--- src/rtl/uart_tx_ctrl_pkg.sv ---
// Shared UART TX definitions: FSM state encoding
// and the output multiplexer select codes.
package uart_tx_ctrl_pkg;

  typedef enum logic [2:0] {
    ST_IDLE   = 3'd0,
    ST_START  = 3'd1,
    ST_DATA   = 3'd2,
    ST_PARITY = 3'd3,
    ST_STOP   = 3'd4
  } state_e;

  localparam logic [1:0] SEL_START = 2'b00;
  localparam logic [1:0] SEL_STOP  = 2'b01;
  localparam logic [1:0] SEL_DATA  = 2'b10;
  localparam logic [1:0] SEL_PAR   = 2'b11;

  // Mux select driven while in a given state.
  function automatic logic [1:0] sel_of(
    input state_e s
  );
    logic [1:0] sel;
    sel = SEL_STOP;
    unique case (s)
      ST_START:  sel = SEL_START;
      ST_DATA:   sel = SEL_DATA;
      ST_PARITY: sel = SEL_PAR;
      default:   sel = SEL_STOP;
    endcase
    return sel;
  endfunction

endpackage

--- src/rtl/uart_tx_serializer.sv ---
// Load/shift register plus bit counter; LSB first.
// Ports: clk, rst_n, load, shift_en, data_in, ser_out, done.
module uart_tx_serializer #(
  parameter int DATA_WIDTH = 8,
  parameter int CNT_WIDTH  = $clog2(DATA_WIDTH)
) (
  input  logic                  clk,
  input  logic                  rst_n,
  input  logic                  load,
  input  logic                  shift_en,
  input  logic [DATA_WIDTH-1:0] data_in,
  output logic                  ser_out,
  output logic                  done
);

  logic [DATA_WIDTH-1:0] sr;
  logic [CNT_WIDTH-1:0]  cnt;

  assign done    = (cnt == CNT_WIDTH'(DATA_WIDTH - 1));
  // sr[0] is a flop, so the current bit is already registered.
  assign ser_out = sr[0];

  always_ff @(posedge clk or negedge rst_n) begin
    if (!rst_n) begin
      sr  <= '0;
      cnt <= '0;
    end else if (load) begin
      sr  <= data_in;
      cnt <= '0;
    end else if (shift_en) begin
      sr <= {1'b0, sr[DATA_WIDTH-1:1]};
      // Saturate at the last index; never wraps.
      if (!done) cnt <= cnt + CNT_WIDTH'(1);
    end
  end

endmodule

--- src/rtl/uart_tx_ctrl.sv ---
// UART TX control: frames start/data/parity/stop.
// In: CLK RST P_DATA Data_Valid PAR_EN PAR_TYP; Out: Selection_Bits Ser_Data Par_Bit Busy.
module uart_tx_ctrl
  import uart_tx_ctrl_pkg::*;
#(
  parameter int DATA_WIDTH = 8,
  parameter int CNT_WIDTH  = $clog2(DATA_WIDTH)
) (
  input  logic                  CLK,
  input  logic                  RST,
  input  logic [DATA_WIDTH-1:0] P_DATA,
  input  logic                  Data_Valid,
  input  logic                  PAR_EN,
  input  logic                  PAR_TYP,
  output logic [1:0]            Selection_Bits,
  output logic                  Ser_Data,
  output logic                  Par_Bit,
  output logic                  Busy
);

  state_e state, state_nxt;
  logic   accept;
  logic   par_en_q;
  logic   done;

  always_comb begin
    state_nxt = state;
    accept    = 1'b0;
    unique case (state)
      ST_IDLE: begin
        if (Data_Valid) begin
          accept    = 1'b1;
          state_nxt = ST_START;
        end
      end
      ST_START:  state_nxt = ST_DATA;
      ST_DATA: begin
        if (done)
          state_nxt = par_en_q ? ST_PARITY : ST_STOP;
      end
      ST_PARITY: state_nxt = ST_STOP;
      ST_STOP:   state_nxt = ST_IDLE;
      default:   state_nxt = ST_IDLE;
    endcase
  end

  // Outputs are registered from the next state so
  // they line up with the state they describe.
  always_ff @(posedge CLK or negedge RST) begin
    if (!RST) begin
      state          <= ST_IDLE;
      Selection_Bits <= SEL_STOP;
      Busy           <= 1'b0;
      Par_Bit        <= 1'b0;
      par_en_q       <= 1'b0;
    end else begin
      state          <= state_nxt;
      Selection_Bits <= sel_of(state_nxt);
      Busy           <= (state_nxt != ST_IDLE);
      if (accept) begin
        Par_Bit  <= ^P_DATA ^ PAR_TYP;
        par_en_q <= PAR_EN;
      end
    end
  end

  uart_tx_serializer #(
    .DATA_WIDTH (DATA_WIDTH),
    .CNT_WIDTH  (CNT_WIDTH)
  ) u_ser (
    .clk      (CLK),
    .rst_n    (RST),
    .load     (accept),
    .shift_en (state == ST_DATA),
    .data_in  (P_DATA),
    .ser_out  (Ser_Data),
    .done     (done)
  );

endmodule

--- config.mk ---
export PLATFORM = ihp-sg13g2
export DESIGN_NAME = uart_tx_ctrl
export DESIGN_NICKNAME = d
export VERILOG_FILES = /design/src/rtl/uart_tx_ctrl_pkg.sv /design/src/rtl/uart_tx_serializer.sv /design/src/rtl/uart_tx_ctrl.sv
export SDC_FILE = /design/constraint.sdc
export NUM_CORES = 1
export LEC_CHECK = 0
export ABC_CLOCK_PERIOD_IN_PS = 1400
export BUFFER_PORTS_ARGS = -buffer_cell sg13g2_buf_2
export CORE_AREA = 18 18 81 84
export CTS_BUF_LIST = sg13g2_buf_2 sg13g2_buf_4 sg13g2_buf_8
export DETAILED_ROUTE_END_ITERATION = 7
export DIE_AREA = 0 0 99 102
export GPL_TIMING_DRIVEN = 0
export PLACE_DENSITY_LB_ADDON = 0.15
export SYNTH_ARGS = -nofsm -noshare
export SYNTH_HDL_FRONTEND = slang
export SYNTH_HIERARCHICAL = 1
export SYNTH_SLANG_ARGS = --single-unit
--- constraint.sdc ---
create_clock -name CLK -period 1.4 [get_ports CLK]
set_input_delay 0.07 -clock CLK [delete_from_list [all_inputs] [get_ports CLK]]
set_output_delay 0.07 -clock CLK [all_outputs]
set_load 0.01 [all_outputs]
* After elaboration in Yosys (flattened, before gate mapping)
Index checks and enable logic that the tools add are counted.
** Word-level totals
- Bits in registers :: 19
- Input bits :: 13
- Output and inout port bits :: 5
- Logic and storage cells :: 34
** Cells by class
- Add/subtract/negate cells :: 1
- Equal/unequal tests :: 8
- Mux-type cells :: 12
- Bitwise logic cells :: 1
- Reduce and logical (&&, ||, !) cells :: 5
** Operators by type and width (number)
- $mux 3 :: 6
- $mux 8 :: 2
- $eq 3x2->1 const B :: 4
- $pmux 3 s4 :: 1
- $reduce_xor 8->1 :: 1
- $eq 3x1->1 const B :: 2
- $pmux 2 s3 :: 1
- $add 3x1->3 const B :: 1
- $eq 3x3->1 const B :: 1
- $logic_not 3->1 :: 1
- $reduce_bool 3->1 :: 1
- $mux 1 :: 2
- $ne 2x2->1 const B :: 1
- $reduce_and 2->1 :: 1
- $reduce_bool 2->1 :: 1
- $xor 1x1->1 :: 1

* Longest topological paths before layout
Gate-level depths: netlist of run 1.
- Word-level depth :: 5
- Mapped depth :: 6
- Gate-level depth less buffers :: 5

* Modules after synthesis
Netlist of run 1, hierarchy kept.
** By module, submodules not included
- uart_tx_serializer :: times used 1, cells each 58, area each 1041.5 um^2, sequential area each 538.9 um^2
- uart_tx_ctrl :: times used 1, cells each 36, area each 658.6 um^2, sequential area each 342.9 um^2

* Least setup slack after synthesis of run 1
OpenSTA, ideal clock, no wires.
- Path kind :: register to register
- From :: register, netlist name Selection_Bits[1]
- To :: register u_ser.cnt[2]
- Library setup time :: 123 ps
- Arrival time :: 806 ps
- Data required time :: 1277 ps
- Slack :: 471 ps
- Cell stages (with the launch flop) :: 7
- Path buffers :: 2
- Period minus slack after synthesis :: 929 ps
- Path through :: dfrbpq_1 -> nand2b_1 -> nor2_1 -> buf_16 -> buf_16 -> nand3_1 -> a21oi_1
** RTL lines
- to (signal assigned) :: line uart_tx_serializer.sv:33 : if (!done) cnt <= cnt + CNT_WIDTH'(1);
- to (decl) :: line uart_tx_serializer.sv:17 : logic [CNT_WIDTH-1:0] cnt;

==> run_results.csv, run 1 <==
group,metric,value,unit
detailed_routing,via_count,706,
clock_network,insertion_delay,0.19,ns
place,port_buffers,17,
flow_run,maxCapViolations,0,
floorplanning,rows,17,
setup_path,cp.arrival,1.33,ns
timing,max_slew_margin,90.6,%
synth,synth_cell_types,23,
clock_network,cts.sinks,18,
synth,synth.yosys.warnings,4,
synth,synth-seq-cells,18,
synth,synth_area,1700,um2
power,pwr-share-clk,9.6,%
synth,ys_seq_area_share,51.9,%
power,leakage,0.136,uW
global_route,grt-busiest-layer,"Metal2",
power,p_sw_share,25.9,%
floorplanning,ios,18,
power,switchingPower,516,uW
setup_path,worstSetupPathType,"flip-flop to flip-flop",
timing,setup_viol,0,
global_route,grt_max_degree,9,
final_layout,layout.nets,138,
timing,timing.final.max_slew_violations,0,
final_layout,final_util,49.1,%
floorplanning,die_w,99,um
global_route,grt_use_total,4.38,%
global_route,grt-ovfl-total,0,
final_layout,area_growth,15.8,%
global_route,use_metal2,10.5,%
global_route,use_metal4,0,%
setup_path,worst-path-max-fanout,8,
timing,drv_fanout,0,
clock_network,clkTransAtPathRegs,0.06,ns
timing,hold_violations,0,
status,outcome,"finished, final reports clean",
clock_network,cts_tree,"done",
place,post-place-cells,117,
setup_path,startpoint_type,"flip-flop",
place,dpl-instance-area,1900,um2
timing,worst_pin_slew,0.236,ns
synth,syn_inst,94,
setup_path,cp_cell_sequence,"nand2b_1, nor2_2, buf_16, buf_2, buf_16, buf_2, a21oi_1, o21ai_1",
detailed_routing,post_drt_wl_per_cell,22.7,um
timing,max_clock_freq,789,MHz
power,powerDensity,1010,nW/um2
setup_path,worst-path-buf-inv,4,
power,combPwrFrac,34.4,%
global_route,grt_pass1_vias,779,
place,gp_congestion,0.510,
final_layout,instances_no_fill,125,
global_route,antenna_found_initial,0,
detailed_routing,antenna_left,0,
timing,fin_skew,0.00871,ns
synth,synth.avg_cell_area,18.1,um2
final_layout,drive_gt1_share,24.8,%
clock_network,cts_buffers,5,
final_layout,design_area,1970,um2
setup_path,slowest_stage,"dfrbpq_1",
timing,hold-worst-slack,0.0320,ns
setup_path,required,1.46,ns
detailed_routing,first_iter_violations,55,
setup_path,slowest_delay,0.26,ns
place,hpwl,2130,um
detailed_routing,wirelength,2840,um
detailed_routing,viasPerCell,5.65,
hold_path,hp-class,"input port to flip-flop",
clock_network,clockRootBuffer,"buf_2",
power,irDropWorstVdd,13.0,mV
floorplanning,nWellTaps,0,
power,p_int,1470,uW
place,pre_cts_slack,-0.0975,ns
floorplanning,fp.coreArea,4010,um2
detailed_routing,dr.pass1.iters,4,
setup_path,endpoint_kind,"flip-flop",
floorplanning,die_y,102,um
timing,fin_ws,0.133,ns
global_route,grt_pass1_wl,4650,um
power,p_seq_share,56.0,%
timing,rsz0062_at_grt,"no",
detailed_routing,drc,0,
floorplanning,dieArea,10100,um2
global_route,grt.metal3_usage,7.32,%
timing,post-route-period-util,90.5,%
final_layout,antenna_cells,0,
floorplanning,initial_utilization,42.4,%
clock_network,clockBufferDepth,2,
timing,min_period,1.27,ns
clock_network,htree_levels,2,
final_layout,nFillCells,250,
setup_path,cp_top_family,"buffers and inverters",
synth,syn_nets,107,
synth_stat cells (all sizes together):
master | number | share of area [%]
nor3 | 3 | 1.6
mux2 | 1 | 1.1
a21oi | 12 | 6.7
nand2 | 10 | 4.3
nand3 | 2 | 1.1
xor2 | 2 | 1.7
buf | 5 | 8.0
and3 | 1 | 0.75
dfrbpq | 18 | 52
o21ai | 9 | 4.8
or2 | 1 | 0.53
a221oi | 1 | 0.85
or3 | 1 | 0.75
nor4 | 1 | 1.3
nor2b | 8 | 4.3
nand2b | 3 | 1.6
inv | 5 | 1.6
nor2 | 5 | 2.1
xnor2 | 6 | 5.1
cells by family after synthesis:
| logic type | Yosys count | synth area share [%] |
|---|---|---|
| muxes | 1 | 1.07 |
| xor gates and xnor gates | 8 | 6.83 |
| DFF | 18 | 51.9 |
| and+or+nand+nor | 35 | 18.2 |
| buffers and inverters | 10 | 9.61 |
| AOI/OAI and AO/OA | 22 | 12.4 |
final timing paths:
check                                  start          end  slack [ns]  depth (start not counted)
setup / recovery           Selection_Bits[1]  u_ser/sr[6]        0.13                          8
hold / removal                        PAR_EN     par_en_q        0.03                          3
setup reg to reg           Selection_Bits[1]  u_ser/sr[6]        0.13                          8
hold reg to reg                  u_ser/sr[7]  u_ser/sr[7]        0.31                          2
max in group asynchronous                RST  u_ser/sr[7]        0.75                          3
min in group asynchronous                RST     state[2]        0.07                          1
stage by stage:
step                      setup TNS (ns)  power [uW]
after floorplan                        0        1610
after global routing                   0        2120
after detailed placement          -0.558        1800
final                                  0        1990
after global placement                 0        1760
after CTS                              0        2000
state kept, by name, summed over array words and instances, names as in the netlist:
signal and cells:
Busy 1, u_ser/sr 8, u_ser/cnt 3, Par_Bit 1, Selection_Bits 2, state 2, par_en_q 1
what timing repair did:
action,CTS,global route
setup endpoints to repair,8,7
setup buffers,1,0
hold endpoints to repair,0,0
resized for setup,2,1
pin swaps,1,0
hold buffers,0,0
area by class of cell:
type | instances | area [um2] | area share, %
plain buffers | 5 | 136 | 6.91
clock inverters | 2 | 10.9 | 0.553
flip-flops and latches | 18 | 882 | 44.8
clock buffers | 5 | 45.4 | 2.30
repair buffers | 24 | 209 | 10.6
multi-input cells | 66 | 659 | 33.5
inverters | 5 | 27.2 | 1.38
routing by layer:
layer   vias up  wire, um
Metal1      388         -
Metal2      310      1510
Metal3        8      1300
Metal4        0        25
Metal5        -         0
worst min-delay path: cells and delay by family:
kind / cells / cell delay [ns]
compound gates: 1 / 0.04
buf+inv: 1 / 0.06
simple gates: 1 / 0.03
power groups by stage:
stage               clock (uW)  sequential (uW)  combinational [uW]
detailed placement           0             1120                 672
global placement             0             1120                 639
floorplan                    0             1110                 499
finish                     192             1110                 685
global route               220             1140                 758
CTS                        198             1110                 688
cell usage in the layout (no fill, tap or decap):
| cell | count |
|---|---|
| buf_16 | 2 |
| nor4_2 | 1 |
| inv_1 | 7 |
| a21oi_2 | 1 |
| nand3_1 | 2 |
| a21oi_1 | 11 |
| nand2b_1 | 3 |
| buf_1 | 6 |
| or3_1 | 1 |
| xor2_1 | 2 |
| nor2b_1 | 8 |
| buf_2 | 24 |
| nor3_1 | 3 |
| nor2_1 | 4 |
| buf_8 | 1 |
| xnor2_1 | 6 |
| buf_4 | 1 |
| nor2_2 | 1 |
| and3_1 | 1 |
| a221oi_1 | 1 |
| mux2_1 | 1 |
| o21ai_1 | 9 |
| or2_1 | 1 |
| dfrbpq_1 | 18 |
| nand2_1 | 10 |
No activity file was read; power rests on OpenSTA's default activity.
==> run 2: changes to the inputs <==
--- a/config.mk
+++ b/config.mk
@@ -13,6 +13,7 @@
 export DIE_AREA = 0 0 99 102
 export GPL_TIMING_DRIVEN = 0
 export PLACE_DENSITY_LB_ADDON = 0.15
+export SETUP_SLACK_MARGIN = 0.4
 export SYNTH_ARGS = -nofsm -noshare
 export SYNTH_HDL_FRONTEND = slang
 export SYNTH_HIERARCHICAL = 1
==> run_results.csv, run 2 (synthesis results as in run 1) <==
group,metric,value,unit
setup_path,slowest_delay,0.21,ns
detailed_routing,dr.pass1.iters,4,
timing,max_clock_freq,858,MHz
detailed_routing,drc,0,
timing,post-route-period-util,83.2,%
final_layout,multiInputGateArea,697,um2
status,outcome,"finished, final reports clean",
floorplanning,fp.coreArea,4010,um2
floorplanning,die_w,99,um
clock_network,clkTransAtPathRegs,0.06,ns
power,powerDensity,1020,nW/um2
setup_path,required,1.48,ns
clock_network,cts_tree,"done",
final_layout,layout_commonest_cell,"buf_1",
final_layout,reg_top3,"u_ser/sr: 8 flops, u_ser/cnt: 3 flops",
flow_run,maxCapViolations,0,
detailed_routing,antenna_left,0,
clock_network,cts.sinks,18,
global_route,antenna_found_initial,0,
final_layout,drive_gt1_share,31.6,%
setup_path,endpoint_kind,"flip-flop",
final_layout,nFillCells,213,
place,pre_cts_slack,-0.0975,ns
detailed_routing,via_count,845,
global_route,grt_pass1_vias,881,
final_layout,layout.nets,168,
global_route,grt-ovfl-total,0,
timing,worst_pin_slew,0.246,ns
hold_path,hp-class,"input port to flip-flop",
clock_network,cts_buffers,5,
clock_network,insertion_delay,0.19,ns
place,hpwl,2130,um
clock_network,clockBufferDepth,2,
timing,rsz0062_at_grt,"yes",
detailed_routing,wirelength,3470,um
setup_path,startpoint_type,"flip-flop",
timing,final.setup.tns,0,ns
place,port_buffers,17,
global_route,grt_max_degree,9,
timing,hold-worst-slack,0.0330,ns
power,power,2490,uW
final_layout,layout_common_cells,"buf_1 (28), buf_2 (26), dfrbpq_1 (15), nand2_1 (10), o21ai_1 (9)",
floorplanning,initial_utilization,42.4,%
detailed_routing,post_drt_wl_per_cell,22.4,um
final_layout,antenna_cells,0,
setup_path,worstSetupPathType,"flip-flop to flip-flop",
timing,setup_viol,0,
timing,drv_fanout,0,
setup_path,cp_cell_sequence,"nand2b_1, buf_1, buf_1, buf_1, buf_2, buf_1, buf_1, buf_1, buf_1, buf_2, nor2_2, or3_1",
power,leakage,0.118,uW
final_layout,area_growth,43.5,%
clock_network,htree_levels,2,
global_route,grt_pass1_wl,5490,um
timing,fin_ws,0.235,ns
floorplanning,ios,18,
setup_path,worst-path-max-fanout,3,
timing,min_period,1.17,ns
final_layout,regMostFlops,"u_ser/sr",
timing,timing.final.max_slew_violations,0,
clock_network,clockRootBuffer,"buf_2",
final_layout,seq_area,887,um2
setup_path,cp.arrival,1.24,ns
global_route,grt_use_total,5.10,%
floorplanning,dieArea,10100,um2
detailed_routing,first_iter_violations,73,
place,gp_congestion,0.510,
final_layout,largest_reg_flops,8,
detailed_routing,viasPerCell,5.45,
floorplanning,die_y,102,um
floorplanning,rows,17,
timing,hold_violations,0,
setup_path,cpMostUsedCell,"buf_1",
power,irDropWorstVdd,15.4,mV
final_layout,final_util,60.9,%
timing,fin_skew,0.00641,ns
floorplanning,nWellTaps,0,
setup_path,slowest_stage,"dfrbpq_2",
timing,max_slew_margin,90.2,%
## run 2: cell types whose count changed in the layout (fill, tap and decap cells not counted), sizes merged
cell and change:
buf +30
## run 2: worst max-delay path: cells and delay by family, from the launching register on
family	cells	cell delay, ns
buffers and inverters	9	0.61
DFF	1	0.21
and+or+nand+nor	3	0.24
## run 2: metal layers
metal | track usage (%) | up-vias | routed length [um]
Metal1 | - | 447 | -
Metal2 | 12.9 | 377 | 1860
Metal3 | 7.95 | 19 | 1480
Metal4 | 0 | 2 | 119
Metal5 | 0 | - | 11
## run 2: repair_timing
| action | CTS | global route |
|---|---|---|
| resized for setup | 22 | 13 |
| hold buffers | 0 | 0 |
| pin swaps | 13 | 2 |
| setup endpoints to repair | 11 | 16 |
| setup buffers | 26 | 5 |
## run 2: layout make-up
cell class	instances	share of cell area [%]
clock buffers	5	1.86
multi-input cells	66	28.6
clock inverters	2	0.446
flip-flops and latches	18	36.4
inverters	5	1.12
repair buffers	54	24.8
plain buffers	5	6.84
## run 2: power breakdown
| part | internal [uW] | switching [uW] |
|---|---|---|
| clock | 75.4 | 118 |
| combinational | 736 | 442 |
| sequential | 1020 | 100 |
| total | 1830 | 661 |
## run 2: stage by stage
stage          cell area [um2]  cells
6_report                  2440    155
5_1_grt                   2440    155
4_1_cts                   2280    150
3_5_place_dp              1900    117
3_3_place_gp              1850    111
2_1_floorplan             1700     94
## run 2: path summary, 6_finish.rpt
path / from / endpoint / slack (ns) / depth (start not counted)
max reg2reg: state[2] / Busy / 0.23 / 12
min in group asynchronous: RST / state[2] / 0.07 / 1
min: PAR_EN / par_en_q / 0.03 / 3
max: state[2] / Busy / 0.23 / 12
max in group asynchronous: RST / Selection_Bits[0] / 0.74 / 3
min reg2reg: par_en_q / state[0] / 0.32 / 2
==> run 3: changes to the inputs <==
--- a/config.mk
+++ b/config.mk
@@ -5,7 +5,7 @@
 export SDC_FILE = /design/constraint.sdc
 export NUM_CORES = 1
 export LEC_CHECK = 0
-export ABC_CLOCK_PERIOD_IN_PS = 1400
+export ABC_CLOCK_PERIOD_IN_PS = 1100
 export BUFFER_PORTS_ARGS = -buffer_cell sg13g2_buf_2
 export CORE_AREA = 18 18 81 84
 export CTS_BUF_LIST = sg13g2_buf_2 sg13g2_buf_4 sg13g2_buf_8
==> constraint.sdc (replaced) <==
create_clock -name CLK -period 1.1 [get_ports CLK]
set_input_delay 0.055 -clock CLK [delete_from_list [all_inputs] [get_ports CLK]]
set_output_delay 0.055 -clock CLK [all_outputs]
set_load 0.01 [all_outputs]
==> run_results.csv, run 3 (synthesis results as in run 1) <==
group,metric,value,unit
timing,fin_skew,0.00659,ns
clock_network,insertion_delay,0.20,ns
final_layout,reg_top3,"u_ser/sr: 8 flops, u_ser/cnt: 3 flops",
floorplanning,ios,18,
detailed_routing,wl_metal4,254,um
setup_path,required,1.17,ns
power,p_sw_share,26.3,%
global_route,grt_max_degree,9,
power,p_seq_share,42.9,%
status,outcome,"finished with violations",
detailed_routing,detail_route.wirelength.metal2,2000,um
global_route,grt_pass1_vias,966,
status,violations,"setup timing",
final_layout,regMostFlops,"u_ser/sr",
global_route,use_metal4,0.329,%
power,irDropWorstVdd,17.5,mV
floorplanning,nWellTaps,0,
detailed_routing,post_drt_wl_per_cell,22.0,um
clock_network,cts_buffers,5,
clock_network,clockBufferDepth,2,
global_route,grt-ovfl-total,0,
detailed_routing,viasPerCell,5.48,
clock_network,cts_tree,"done",
final_layout,area_growth,50.5,%
global_route,use_metal2,14.9,%
detailed_routing,first_iter_violations,50,
global_route,grt_pass1_wl,5820,um
place,pre_cts_slack,-0.271,ns
clock_network,htree_levels,2,
power,combPwrFrac,49.1,%
power,pwr-share-clk,8.0,%
global_route,grt-busiest-layer,"Metal2",
final_layout,layout_common_cells,"buf_1 (35), buf_2 (30), dfrbpq_1 (12), nand2_1 (10)",
floorplanning,dieArea,10100,um2
setup_path,worstSetupPathType,"flip-flop to flip-flop",
place,hpwl,2130,um
power,leakage,0.115,uW
final_layout,drive_gt1_share,34.5,%
timing,drv_fanout,0,
power,p_int,2410,uW
power,switchingPower,861,uW
setup_path,endpoint_kind,"flip-flop",
timing,max_slew_margin,90.7,%
hold_path,hp-class,"input port to flip-flop",
detailed_routing,via_count,921,
timing,timing.final.max_slew_violations,0,
timing,max_clock_freq,854,MHz
floorplanning,die_y,102,um
floorplanning,die_w,99,um
timing,hold_violations,0,
final_layout,largest_reg_flops,8,
final_layout,final_util,63.8,%
setup_path,worst-path-max-fanout,8,
setup_path,cp.arrival,1.24,ns
place,port_buffers,17,
timing,worst_pin_slew,0.232,ns
final_layout,design_area,2560,um2
floorplanning,initial_utilization,42.4,%
power,powerDensity,1280,nW/um2
detailed_routing,drc,0,
global_route,grt_use_total,5.56,%
detailed_routing,dr_wl_metal3,1450,um
floorplanning,fp.coreArea,4010,um2
timing,min_period,1.17,ns
detailed_routing,wirelength,3700,um
setup_path,startpoint_type,"flip-flop",
flow_run,maxCapViolations,0,
place,dpl-instance-area,1930,um2
clock_network,cts.sinks,18,
clock_network,clkTransAtPathRegs,0.06,ns
timing,setup_viol,11,
global_route,antenna_found_initial,0,
detailed_routing,antenna_left,0,
floorplanning,rows,17,
final_layout,antenna_cells,0,
timing,rsz0062_at_grt,"yes",
timing,fin_ws,-0.0703,ns
clock_network,clockRootBuffer,"buf_2",
final_layout,layout.nets,180,
place,gp_congestion,0.491,
global_route,grt.metal3_usage,7.77,%
detailed_routing,dr.pass1.iters,4,
final_layout,layout_commonest_cell,"buf_1",
timing,post-route-period-util,106,%
==> run 3: cell type report <==
class / instances / area (um2)
clock inverter: 2 / 10.9
timing repair buffer: 66 / 719
multi-input combinational: 66 / 697
clock buffer: 6 / 54.4
buffer: 5 / 158
inverter: 5 / 27.2
fill: 196 / 1450
sequential: 18 / 893
==> run 3: final timing paths <==
path | slack [ns] | to | cells past startpoint | from
worst max register to register | -0.07 | u_ser/cnt[2] | 10 | state[2]
min in group asynchronous | 0.15 | state[2] | 2 | RST
worst max-delay path | -0.07 | u_ser/cnt[2] | 10 | state[2]
worst min-delay path | 0.02 | par_en_q | 3 | PAR_EN
worst min register to register | 0.31 | u_ser/sr[7] | 2 | u_ser/sr[7]
max in group asynchronous | 0.65 | u_ser/cnt[0] | 3 | RST
==> run 3: power by group through the flow <==
stage          combinational, uW  sequential [uW]  clock (uW)
6_report                    1610             1400         263
5_1_grt                     1740             1420         300
4_1_cts                     1430             1390         268
3_5_place_dp                 871             1450           0
3_3_place_gp                 829             1440           0
2_1_floorplan                648             1430           0
==> run 3: stage by stage <==
stage / hold slack (ns) / TNS (ns) / instances / power (uW)
finish: 0.0180 / -0.384 / 168 / 3270
global placement: 0.216 / 0 / 111 / 2270
global route: 0.00706 / -1.20 / 168 / 3460
detailed placement: 0.222 / -2.41 / 118 / 2320
CTS: 0.0101 / 0 / 164 / 3090
floorplan: 0.151 / 0 / 94 / 2080
==> run 3: critical path, stage by stage (launching register included) <==
cell and delay [ns]:
dfrbpq_2 0.20, nand2b_2 0.12, nor2_2 0.08, buf_1 0.10, buf_8 0.08, buf_16 0.06
buf_8 0.07, buf_16 0.07, buf_8 0.07, nand3_1 0.10, a21oi_2 0.09
==> run 3: repair_timing <==
action,4_1_cts,5_1_grt
hold buffers,0,0
endpoints found under the setup margin,16,19
resized for setup,20,12
pin swaps,8,5
endpoints found under the hold margin,0,0
setup buffers,38,4
==> run 3: routing by layer <==
layer | vias to the layer above | part of all wire [%]
Metal3 | 47 | 39
Metal4 | 0 | 6.9
Metal2 | 402 | 54
Metal1 | 472 | -
Metal5 | - | 0
